`src/rtl/debounce_pkg.sv`:
```
`default_nettype none
// ----------------------------------------------------------------------------
// debounce_pkg : shared constants and edge qualification for debounce_bank
// Rev 1.0
// ----------------------------------------------------------------------------
package debounce_pkg;

  localparam int EDGE_RISE     = 0;
  localparam int EDGE_FALL     = 1;
  localparam int EDGE_BOTH     = 2;
  localparam int DEFAULT_CNT_W = 4;

  // Decides whether a change of the filtered level to new_level earns a pulse.
  // Any mode value other than rise/fall is treated as "both".
  function automatic logic edge_qualify(input int mode, input logic new_level);
    logic ok;
    case (mode)
      EDGE_RISE: ok = new_level;
      EDGE_FALL: ok = ~new_level;
      default:   ok = 1'b1;
    endcase
    return ok;
  endfunction

endpackage
`default_nettype wire

```
`src/rtl/debounce_channel.sv`:
```
`default_nettype none
// ----------------------------------------------------------------------------
// debounce_channel : one synchronised, tick-filtered input with edge and flag
// Rev 1.0
// ----------------------------------------------------------------------------
module debounce_channel
  import debounce_pkg::*;
#(
  parameter int CNT_W     = DEFAULT_CNT_W,
  parameter int EDGE_MODE = EDGE_BOTH
) (
  input  logic             clk,
  input  logic             rst,
  input  logic             in_raw,
  input  logic             ce,
  input  logic [CNT_W-1:0] threshold,
  input  logic             evt_clr,
  output logic             out_level,
  output logic             out_edge,
  output logic             evt_flag,
  output logic [CNT_W-1:0] count
);

  logic             sync1_q, sync1_d;
  logic             sync2_q, sync2_d;
  logic [CNT_W-1:0] cnt_q, cnt_d;
  logic             level_q, level_d;
  logic             edge_q, edge_d;
  logic             flag_q, flag_d;

  always_comb begin
    sync1_d = in_raw;
    sync2_d = sync1_q;
    cnt_d   = cnt_q;
    level_d = level_q;

    // Agreement always wins and discards any partial count, ticking or not.
    if (sync2_q == level_q) begin
      cnt_d = '0;
    end else if (ce) begin
      if (cnt_q == threshold) begin
        level_d = sync2_q;
        cnt_d   = '0;
      end else begin
        cnt_d = cnt_q + CNT_W'(1);
      end
    end

    edge_d = (level_d != level_q) && edge_qualify(EDGE_MODE, level_d);
    // A fresh event outranks a concurrent clear so no event is ever lost.
    flag_d = edge_d ? 1'b1 : (evt_clr ? 1'b0 : flag_q);
  end

  always_ff @(posedge clk) begin
    if (rst) begin
      sync1_q <= 1'b0;
      sync2_q <= 1'b0;
      cnt_q   <= '0;
      level_q <= 1'b0;
      edge_q  <= 1'b0;
      flag_q  <= 1'b0;
    end else begin
      sync1_q <= sync1_d;
      sync2_q <= sync2_d;
      cnt_q   <= cnt_d;
      level_q <= level_d;
      edge_q  <= edge_d;
      flag_q  <= flag_d;
    end
  end

  assign out_level = level_q;
  assign out_edge  = edge_q;
  assign evt_flag  = flag_q;
  assign count     = cnt_q;

endmodule
`default_nettype wire

```
`src/rtl/debounce_bank.sv`:
```
`default_nettype none
// ----------------------------------------------------------------------------
// debounce_bank : NCH independent debounce channels sharing one tick/threshold
// Rev 1.0
// ----------------------------------------------------------------------------
module debounce_bank
  import debounce_pkg::*;
#(
  parameter int NCH       = 4,
  parameter int CNT_W     = DEFAULT_CNT_W,
  parameter int EDGE_MODE = EDGE_BOTH
) (
  input  logic                 clk,
  input  logic                 rst,
  input  logic [NCH-1:0]       in_signal,
  input  logic                 ce,
  input  logic [CNT_W-1:0]     threshold,
  input  logic [NCH-1:0]       evt_clr,
  output logic [NCH-1:0]       out_signal,
  output logic [NCH-1:0]       out_edge,
  output logic [NCH-1:0]       evt_flag,
  output logic                 any_evt,
  output logic [NCH*CNT_W-1:0] q_count
);

  for (genvar i = 0; i < NCH; i++) begin : g_ch
    debounce_channel #(
      .CNT_W     (CNT_W),
      .EDGE_MODE (EDGE_MODE)
    ) u_ch (
      .clk       (clk),
      .rst       (rst),
      .in_raw    (in_signal[i]),
      .ce        (ce),
      .threshold (threshold),
      .evt_clr   (evt_clr[i]),
      .out_level (out_signal[i]),
      .out_edge  (out_edge[i]),
      .evt_flag  (evt_flag[i]),
      .count     (q_count[i*CNT_W +: CNT_W])
    );
  end

  assign any_evt = |evt_flag;

endmodule
`default_nettype wire

```
`config.mk`:
```
export PLATFORM = asap7
export DESIGN_NAME = debounce_bank
export DESIGN_NICKNAME = d
export VERILOG_FILES = /design/src/rtl/debounce_pkg.sv /design/src/rtl/debounce_channel.sv /design/src/rtl/debounce_bank.sv
export SDC_FILE = /design/constraint.sdc
export NUM_CORES = 1
export LEC_CHECK = 0
export ABC_AREA = 0
export BUFFER_PORTS_ARGS = -buffer_cell BUFx2_ASAP7_75t_R
export CAP_MARGIN = 25
export CORE_ASPECT_RATIO = 1.75
export CORE_MARGIN = 1.5
export CORE_UTILIZATION = 54
export CORNER = WC
export DETAILED_ROUTE_END_ITERATION = 16
export GPL_ROUTABILITY_DRIVEN = 1
export PLACE_DENSITY_LB_ADDON = 0.05
export SLEW_MARGIN = 30
export SYNTH_ARGS = -nofsm -noshare
export SYNTH_HDL_FRONTEND = slang
export SYNTH_HIERARCHICAL = 1
export SYNTH_MINIMUM_KEEP_SIZE = 0
export SYNTH_SLANG_ARGS = --single-unit
```
`constraint.sdc`:
```
# times in ps, capacitances in fF
create_clock -name clk -period 420 [get_ports clk]
set_clock_uncertainty 20 [all_clocks]
set_input_delay 84 -clock clk [delete_from_list [all_inputs] [get_ports clk]]
set_output_delay 84 -clock clk [all_outputs]
set_load 2 [all_outputs]
```
# Yosys cells after proc, flatten, opt, wreduce, memory -nomap -nowiden
# Index checks and enable logic that the tools add are counted.
[op_classes] mux=24 reduce_logical=9 addsub=4 n_eq_ne=12
[ops] operator="two-way mux 1 bit" count=20
[ops] operator="adder 4 x 1 -> 4 bit, second input constant" count=4
[ops] operator="== test 4 bit" count=4
[ops] operator="two-way mux 4 bit" count=4
[ops] operator="nonzero test 2 bit" count=4
[ops] operator="OR reduction 2 bit" count=4
[ops] operator="== test 1 bit" count=4
[ops] operator="inequality test 1 bit" count=4
[ops] operator="OR reduction 4 bit" count=1
[totals] output_inout_bits=29 reg_bits=36 inputBits=15 wordCells=73

# Longest topological paths before layout
# Gate-level depths: netlist of the first run.
[logic_depth] word_depth=6 depth_mapped=5 ltp_nobuf=4

# Modules after synthesis
# The synthesis of the first run kept the hierarchy.
[modules_own_cells] mod="debounce_channel" area_per_inst_um2=6.299 instances=4 seq_area_each_um2=2.624 cells_per_inst=45
[modules_own_cells] mod="debounce_bank" area_per_inst_um2=0.102 instances=1 seq_area_each_um2=0.000 cells_per_inst=1

# Worst setup path after synthesis of the first run
# Ideal clock, no wire load.
[synth_timing] path_kind="register -> register" from="register g_ch[0].u_ch.cnt_q[0]" to="register g_ch[0].u_ch.level_q" n_path_buf=1 synth_period_minus_slack_ps=335.1 t_required_ps=392.1 setup_time_ps=7.9 path_stages_with_launch=6 path_slack_ps=84.9 arrival_time_ps=307.2 cell_sequence="DFFHQNx1 XOR2x1 AND5x2 NAND2x1 OA211x2 BUFx6f"
[synth_via] elab_chain_cells=4
[synth_lines] element="start: declaration" line_no="debounce_channel.sv:26" source="logic [CNT_W-1:0] cnt_q, cnt_d;"
[synth_lines] element="start signal: assignment" line_no="debounce_channel.sv:65" source="cnt_q <= cnt_d;"
[synth_lines] element="== test 4 bit" line_no="debounce_channel.sv:41" source="if (cnt_q == threshold) begin"
[synth_lines] element="two-way mux 1 bit" line_no="debounce_channel.sv:41"
[synth_lines] element="two-way mux 1 bit" line_no="debounce_channel.sv:40" source="end else if (ce) begin"
[synth_lines] element="two-way mux 1 bit" line_no="debounce_channel.sv:38" source="if (sync2_q == level_q) begin"
[synth_lines] element="end signal: assignment" line_no="debounce_channel.sv:66" source="level_q <= level_d;"
[synth_lines] element="end: declaration" line_no="debounce_channel.sv:27" source="logic level_q, level_d;"
# Every way passes these cells.
# A chain may end at the register's enable or synchronous reset.

# Final worst setup path of the first run
[layout_timing] from="register g_ch[1].u_ch.flag_q" to="output any_evt"
[layout_via] elab_chain_cells=1
[layout_lines] element="start: declaration" line_no="debounce_channel.sv:29" source="logic flag_q, flag_d;"
[layout_lines] element="start signal: assignment" line_no="debounce_channel.sv:68" source="flag_q <= flag_d;"
[layout_lines] element="OR reduction 4 bit" line_no="debounce_bank.sv:44" source="assign any_evt = |evt_flag;"
[layout_lines] element="end: declaration" line_no="debounce_bank.sv:22" source="output logic any_evt,"
# Every way passes these cells.

==> out/qor.yml, run 1 <==
cts_buffers: 5
synth_cell_type_count: 17
power_leakage_nw: 378
cts_buffer_depth: 2
area.growth.synth_to_final_pct: 20.5
end_kind: "primary output"
drc_errors: 0
grt_pass1_wl_um: 742
wl_um: 447
avgSynthCellArea_um2: 0.140
grt_pass1_vias: 1629
switching_share_pct: 24.1
ys_seq_area_share_pct: 41.5
hold_viol_final: 0
die_y_um: 12.1
start_util_pct: 55.3
fmax_mhz: 2630
routedLengthm2_um: 155
die_w_um: 8.17
drive_gt1_share_pct: 39.9
io_pins: 44
p_comb_share_pct: 10.4
cts_root_buffer: "BUFx2"
rows: 33
worstSetupPathType: "reg2out"
wl_per_cell_um: 1.52
hold_class: "in2reg"
p_seq_share_pct: 57.5
core_area_um2: 45.7
required_ps: 316
finalSetupTns_ps: 0
slew_violations: 0
fin_crit_ps: 380
nets: 242
firstDrtPassIters: 4
fin_crit_sh_pct: 90.6
start_kind: "register"
cts_max_level: 2
clkSinkCount: 36
p_clk_share_pct: 32.2
vias: 1498
first_iter_violations: 32
vdd_ir_drop_max_mv: 2.56
crit_fanout: 3
cts_tree: "done"
yosysWarningCount: 36
track_usage_pct: 5.78
ys_ff_latch: 36
p_int_mw: 0.108
pre_cts_slack_ps: 44.4
wl_m4_um: 37
vias_per_cell: 5.10
postLayoutSetupSlackWorst_ps: 39.6
n_antenna_cell: 0
io_buffers: 43
cp.arrival_ps: 276
syn_inst: 181
overflow: 0
power_density_nw_per_um2: 4670
synth.net_count: 196
rsz0062_at_grt: "false"
timing.hold.ws_ps: 18.8
clock_latency_ps: 77
relSlewSlack_pct: 59.5
path_clk_slew_ps: 52
antenna_left: 0
m3_length_um: 235
netlist_area_um2: 25.3
place.gp.congestion: 0.554
die_area_um2: 98.5
status: "finished, final reports clean"
dp_hpwl_um: 373
grt_max_degree: 17
switchingPower_mw: 0.0343
drv_cap: 0
tightest_slew_ps: 130
finalSetupViolations: 0
finalCoreUtilization_pct: 66.7
[cell usage in the layout, fill, tap and decap left out]
cell      Yosys  routed
AND2x2       16      16
AND3x1        8       8
AND5x2        4       4
AO21x1        4       4
AO32x1        4       4
BUFx10        0       1
BUFx2         4      53
DFFHQNx1     36      36
INVx1        40      40
INVx3         0       1
NAND2x1       8       8
NOR2x1        8       8
NOR3x1        4       4
OA211x2       4       4
OR3x1         4       4
OR4x1         5       5
XNOR2x2      12      12
XOR2x1       16      16
[cell type report]
cell class / instances / area (um2)
Inverter: 40 / 1.75
Clock inverter: 1 / 0.0729
Clock buffer: 7 / 0.642
Fill cell: 269 / 15.2
Sequential cell: 36 / 10.5
Multi-Input combinational cell: 97 / 12.2
Tap cell: 66 / 1.92
Timing Repair Buffer: 47 / 3.43
[sequential cells by signal (all words and copies together), names as in the netlist]
name,cells
g_ch.u_ch/out_level,4
g_ch.u_ch/evt_flag,4
g_ch.u_ch/out_edge,4
g_ch.u_ch/sync2_q,4
g_ch.u_ch/count,16
g_ch.u_ch/sync1_q,4
[synthesized netlist by cell type]
library cell	instances	area (um2)
OR3x1	4	0.350
BUFx6f	4	0.583
OA211x2	4	0.467
INVx1	40	1.75
NOR3x1	4	0.642
AND5x2	4	1.17
OR4x1	5	0.510
XOR2x1	16	2.80
NAND2x1	8	0.700
AND3x1	8	0.700
NOR2x1	8	0.700
AND2x2	16	1.40
BUFx2	4	0.292
XNOR2x2	12	1.92
AO21x1	4	0.350
DFFHQNx1	36	10.5
AO32x1	4	0.467
[routing by layer]
layer / vias up / share of wire, % / global-route usage [%]
M1: 625 / - / -
M7: - / 0 / 0
M4: 24 / 8.3 / 3.03
M6: 0 / 0 / 0
M2: 777 / 35 / 9.99
M5: 0 / 4.0 / 2.30
M3: 72 / 53 / 12.7
[worst paths after layout]
path,start,slack (ps),end,cells past startpoint
worst max-delay path,g_ch[1].u_ch/evt_flag,40,any_evt,3
worst min-delay path,evt_clr[3],19,g_ch[3].u_ch/evt_flag,3
worst max register to register,g_ch[2].u_ch/count[0],66,g_ch[2].u_ch/count[1],4
worst min register to register,g_ch[3].u_ch/sync1_q,53,g_ch[3].u_ch/sync2_q,1
[metrics by stage]
step           power, mW  std cells  instance area, um2
4_1_cts            0.143        290                30.2
5_1_grt            0.146        294                30.5
2_1_floorplan     0.0945        181                25.3
6_report           0.142        294                30.5
3_3_place_gp      0.0993        282                29.5
3_5_place_dp      0.0997        282                29.5
[power by group through the flow]
stage               Clock (mW)  Sequential, mW  Combinational [mW]
finish                  0.0458          0.0818              0.0148
global route            0.0489          0.0819              0.0156
CTS                     0.0464          0.0818              0.0144
detailed placement           0          0.0853              0.0144
global placement             0          0.0852              0.0140
floorplan                    0          0.0851             0.00938
[repair_timing]
action	in CTS	in global routing
setup buffers	0	0
hold buffers	0	4
endpoints found under the hold margin	0	4
resized for setup	0	0
[cell families (layout without fill, tap and decap cells)]
| kind of cell | count (synthesis) | count (layout) | share of synthesized area [%] |
|---|---|---|---|
| AO/OA/AOI/OAI | 12 | 12 | 5.07 |
| XOR/XNOR | 28 | 28 | 18.7 |
| flip-flops | 36 | 36 | 41.5 |
| AND/OR/NAND/NOR | 57 | 57 | 24.4 |
| buffers and inverters | 48 | 95 | 10.4 |
[critical path, cell delays in order (launching register included)]
cell and delay [ps]:
DFFHQNx1 84, INVx1 21, OR4x1 59, BUFx2 35
Power figures use the tool's default switching activity.
==> run 2, diff against run 1 <==
--- a/config.mk
+++ b/config.mk
@@ -8,10 +8,11 @@
 export ABC_AREA = 0
 export BUFFER_PORTS_ARGS = -buffer_cell BUFx2_ASAP7_75t_R
 export CAP_MARGIN = 25
-export CORE_ASPECT_RATIO = 1.75
+export CORE_ASPECT_RATIO = 0.75
 export CORE_MARGIN = 1.5
 export CORE_UTILIZATION = 54
 export CORNER = WC
+export CTS_CLUSTER_DIAMETER = 20
 export DETAILED_ROUTE_END_ITERATION = 16
 export GPL_ROUTABILITY_DRIVEN = 1
 export PLACE_DENSITY_LB_ADDON = 0.05
==> run 2 against run 1 <==
Fmax up 0.15%. Final area down 3.5%. Sequential cell count stayed put. Die area fell by 1.2%. Clock-buffer cell count rose by 1. Largest power group unchanged. First-iteration DRC count increased by 34%. Largest cell class unchanged. Sequential power about the same.
==> out/qor.yml, run 2 (synthesized netlist as in run 1, its figures left out) <==
status: "finished, final reports clean"
cts_hold_buf: 0
cts_tree: "done"
fin_crit_ps: 380
drive_gt1_share_pct: 38.8
grt_pass1_vias: 1494
pre_cts_slack_ps: 48.2
wl_um: 414
grt_max_degree: 17
wl_per_cell_um: 1.56
crit_family: "flip-flops"
vias: 1541
relSlewSlack_pct: 58.0
postLayoutSetupSlackWorst_ps: 40.2
io_buffers: 43
fmax_mhz: 2630
io_pins: 44
power_leakage_nw: 372
drc_errors: 0
p_total_mw: 0.137
crit_fanout: 3
finalSetupTns_ps: 0
hold_class: "in2reg"
cts_root_buffer: "BUFx2"
start_kind: "register"
end_kind: "primary output"
firstDrtPassIters: 2
place.gp.congestion: 0.526
cts_buffer_depth: 2
track_usage_pct: 5.40
crit_chain: "INVx1 > OR4x1 > BUFx2"
final_cells: 266
rows: 21
required_ps: 316
antenna_left: 0
path_clk_slew_ps: 50
clock_latency_ps: 76
layout_commonest_cell: "BUFx2"
area.growth.synth_to_final_pct: 16.3
overflow: 0
vdd_ir_drop_max_mv: 1.58
slowest_delay_ps: 83
die_area_um2: 97.3
cp_slowest_cell: "DFFHQNx1"
hold_viol_final: 0
tightest_slew_ps: 134
dp_hpwl_um: 340
drv_cap: 0
clkSinkCount: 36
die_w_um: 10.9
core_area_um2: 44.7
fin_crit_sh_pct: 90.4
first_iter_violations: 43
n_antenna_cell: 0
worstSetupPathType: "reg2out"
power_density_nw_per_um2: 4660
rsz0062_at_grt: "false"
die_y_um: 8.93
rrSetupSlack_ps: 62
cts_max_level: 2
grt_pass1_wl_um: 662
start_util_pct: 56.6
cts_buffers: 5
final_cell_mix: "50 x BUFx2, 40 x INVx1, 36 x DFFHQNx1"
finalCoreUtilization_pct: 65.8
largest_reg_flops: 16
cp.arrival_ps: 276
place_inst: 258
nets: 238
fillerInstances: 220
cts_resized: 0
vias_per_cell: 5.79
finalSetupViolations: 0
slew_violations: 0
cts_setup_buffers: 0
cp_num_buf_inv: 2
run 2: cell count changes in the layout (fill, tap and decap cells not counted):
| cell | delta |
|---|---|
| BUFx2 | -3 |
| INVx3 | -1 |
| BUFx10 | -1 |
| BUFx4f | +1 |
run 2: layer usage:
metal	vias to the layer above	track usage (%)	wire, um
M1	617	-	-
M2	796	11.0	169
M3	95	9.81	182
M4	33	2.95	34
M5	0	2.95	28
M6	0	0	0
M7	-	0	0
run 2: metrics by stage:
| step | cell area [um2] | hold WS (ps) |
|---|---|---|
| 6_report | 29.4 | 9.02 |
| 5_1_grt | 29.4 | 0.666 |
| 4_1_cts | 29.4 | 6.98 |
| 3_5_place_dp | 28.8 | 53.3 |
| 3_3_place_gp | 28.8 | 51.6 |
| 2_1_floorplan | 25.3 | 50.2 |
run 2: final timing paths:
check / end / startpoint / depth (start not counted)
worst max-delay path: any_evt / g_ch[1].u_ch/evt_flag / 3
worst min-delay path: g_ch[3].u_ch/sync1_q / in_signal[3] / 2
worst max register to register: g_ch[1].u_ch/count[2] / g_ch[1].u_ch/count[0] / 4
worst min register to register: g_ch[0].u_ch/sync2_q / g_ch[0].u_ch/sync1_q / 1
run 2: area by class of cell:
cell class,count,area [um2],area share [%]
Timing Repair Buffer,43,3.13,10.7
Sequential cell,36,10.5,35.7
Clock buffer,8,0.627,2.13
Tap cell,42,1.22,4.16
Inverter,40,1.75,5.95
Multi-Input combinational cell,97,12.2,41.4
run 2: where the power goes:
part           switching [mW]  total [mW]  internal, mW
logic                 0.00703      0.0141       0.00683
clock network          0.0247      0.0411        0.0165
registers             0.00106      0.0818        0.0806
total                  0.0328       0.137         0.104
==> run 3, diff against run 2 <==
--- a/config.mk
+++ b/config.mk
@@ -9,9 +9,10 @@
 export BUFFER_PORTS_ARGS = -buffer_cell BUFx2_ASAP7_75t_R
 export CAP_MARGIN = 25
 export CORE_ASPECT_RATIO = 0.75
-export CORE_MARGIN = 1.5
-export CORE_UTILIZATION = 54
+export CORE_MARGIN = 1
+export CORE_UTILIZATION = 56
 export CORNER = WC
+export CTS_BUF_LIST = BUFx8_ASAP7_75t_R
 export CTS_CLUSTER_DIAMETER = 20
 export DETAILED_ROUTE_END_ITERATION = 16
 export GPL_ROUTABILITY_DRIVEN = 1
==> run 3 against run 2 <==
Critical path depth stayed put. Sequential power grew 1%. Final area up 2.0%.
==> out/qor.yml, run 3 (synthesized netlist as in run 1, its figures left out) <==
wl_per_cell_um: 1.49
vdd_ir_drop_max_mv: 2.22
cts_max_level: 2
routedLengthm2_um: 164
n_antenna_cell: 0
crit_chain: "INVx1 > OR4x1 > BUFx2"
clock_latency_ps: 66
cts_buffers: 5
hold_class: "in2reg"
hold_end: "g_ch[0].u_ch/sync1_q"
power_leakage_nw: 387
crit_fanout: 3
fin_crit_ps: 360
seq_area_um2: 10.5
io_pins: 44
grt_pass1_vias: 1526
dp_hpwl_um: 320
cts_setup_buffers: 0
m3_length_um: 165
place_inst: 258
worstSetupPathType: "reg2out"
fillerInstances: 223
fin_crit_sh_pct: 85.8
power_density_nw_per_um2: 5550
cts_root_buffer: "BUFx8"
cts_hold_buf: 0
clkSinkCount: 36
end_kind: "primary output"
rows: 21
largest_reg_flops: 16
finalSetupTns_ps: 0
drive_gt1_share_pct: 38.6
rr_endpoint: "g_ch[1].u_ch/count[2]"
wl_m4_um: 34
path_clk_slew_ps: 22
hold_viol_final: 0
multi_input_area_um2: 12.2
rsz0062_at_grt: "false"
final_cell_mix: "43 x BUFx2, 40 x INVx1, 36 x DFFHQNx1"
vias: 1519
status: "finished, final reports clean"
fmax_mhz: 2770
grt_max_degree: 17
hold_depth: 2
grt_pass1_wl_um: 665
drc_errors: 0
cts_tree: "done"
final_cells: 265
cts_buffer_depth: 2
relSlewSlack_pct: 58.2
die_w_um: 9.76
cts_resized: 0
r2r_start: "g_ch[1].u_ch/count[0]"
rrSetupSlack_ps: 79
min_from: "in_signal[0]"
vias_per_cell: 5.73
tightest_slew_ps: 134
cp_slowest_cell: "DFFHQNx1"
overflow: 0
die_area_um2: 76.3
slowest_delay_ps: 74
place.gp.congestion: 0.506
slew_violations: 0
drv_cap: 0
layout_commonest_cell: "BUFx2"
required_ps: 316
cp.arrival_ps: 256
nets: 238
first_iter_violations: 28
start_kind: "register"
track_usage_pct: 6.81
wl_um: 394
area.growth.synth_to_final_pct: 18.6
io_buffers: 43
start_util_pct: 57.8
firstDrtPassIters: 2
ff2ff_path_depth: 4
die_y_um: 7.82
antenna_left: 0
finalSetupViolations: 0
core_area_um2: 43.8
-- run 3: cell count changes in the layout (fill, tap and decap cells not counted) --
| cell | before | now |
|---|---|---|
| BUFx2 | 50 | 43 |
| BUFx4f | 1 | 0 |
| BUFx8 | 0 | 7 |
-- run 3: worst max-delay path by stage --
stage	startpoint	to
floorplan	g_ch[0].u_ch/count[0]	g_ch[0].u_ch/out_level
global placement	ce	g_ch[0].u_ch/count[3]
detailed placement	ce	g_ch[1].u_ch/count[3]
CTS	g_ch[1].u_ch/evt_flag	any_evt
global route	g_ch[3].u_ch/evt_flag	any_evt
finish	g_ch[1].u_ch/evt_flag	any_evt
-- run 3: layer usage --
| metal | share of wire [%] | up-vias | global-route usage, % |
|---|---|---|---|
| M7 | 0 | - | 0 |
| M6 | 0 | 0 | 0 |
| M5 | 7.4 | 0 | 3.46 |
| M4 | 8.6 | 31 | 3.28 |
| M3 | 42 | 82 | 12.5 |
| M2 | 42 | 789 | 14.6 |
| M1 | - | 617 | - |
-- run 3: power breakdown --
group          internal, mW  leakage, nW  switching, mW
Clock                0.0441         23.1         0.0256
Combinational       0.00683          271        0.00707
Sequential           0.0815         92.8        0.00106
Total                 0.132          387         0.0337
-- run 3: area by class of cell --
class	instances	share of cell area [%]
Inverter	40	5.83
Tap cell	42	4.08
Clock buffer	7	4.08
Multi-Input combinational cell	97	40.6
Sequential cell	36	35.0
Timing Repair Buffer	43	10.4
-- run 3: critical path, delay by kind of cell, from the launching register on --
family,cells,cell delay [ps]
buffers and inverters,2,57
DFF,1,74
and+or+nand+nor,1,59
-- run 3: per-stage QoR --
stage	power [mW]	setup WS [ps]	hold WS (ps)	instance area [um2]	util [%]
2_1_floorplan	0.0945	84.9	50.2	25.3	-
3_3_place_gp	0.0992	55.1	51.6	28.8	65.7
3_5_place_dp	0.0994	47.7	52.4	28.8	65.7
4_1_cts	0.167	57.4	27.0	30.0	68.5
5_1_grt	0.170	51.7	25.1	30.0	68.5
6_report	0.166	59.6	27.1	30.0	68.5
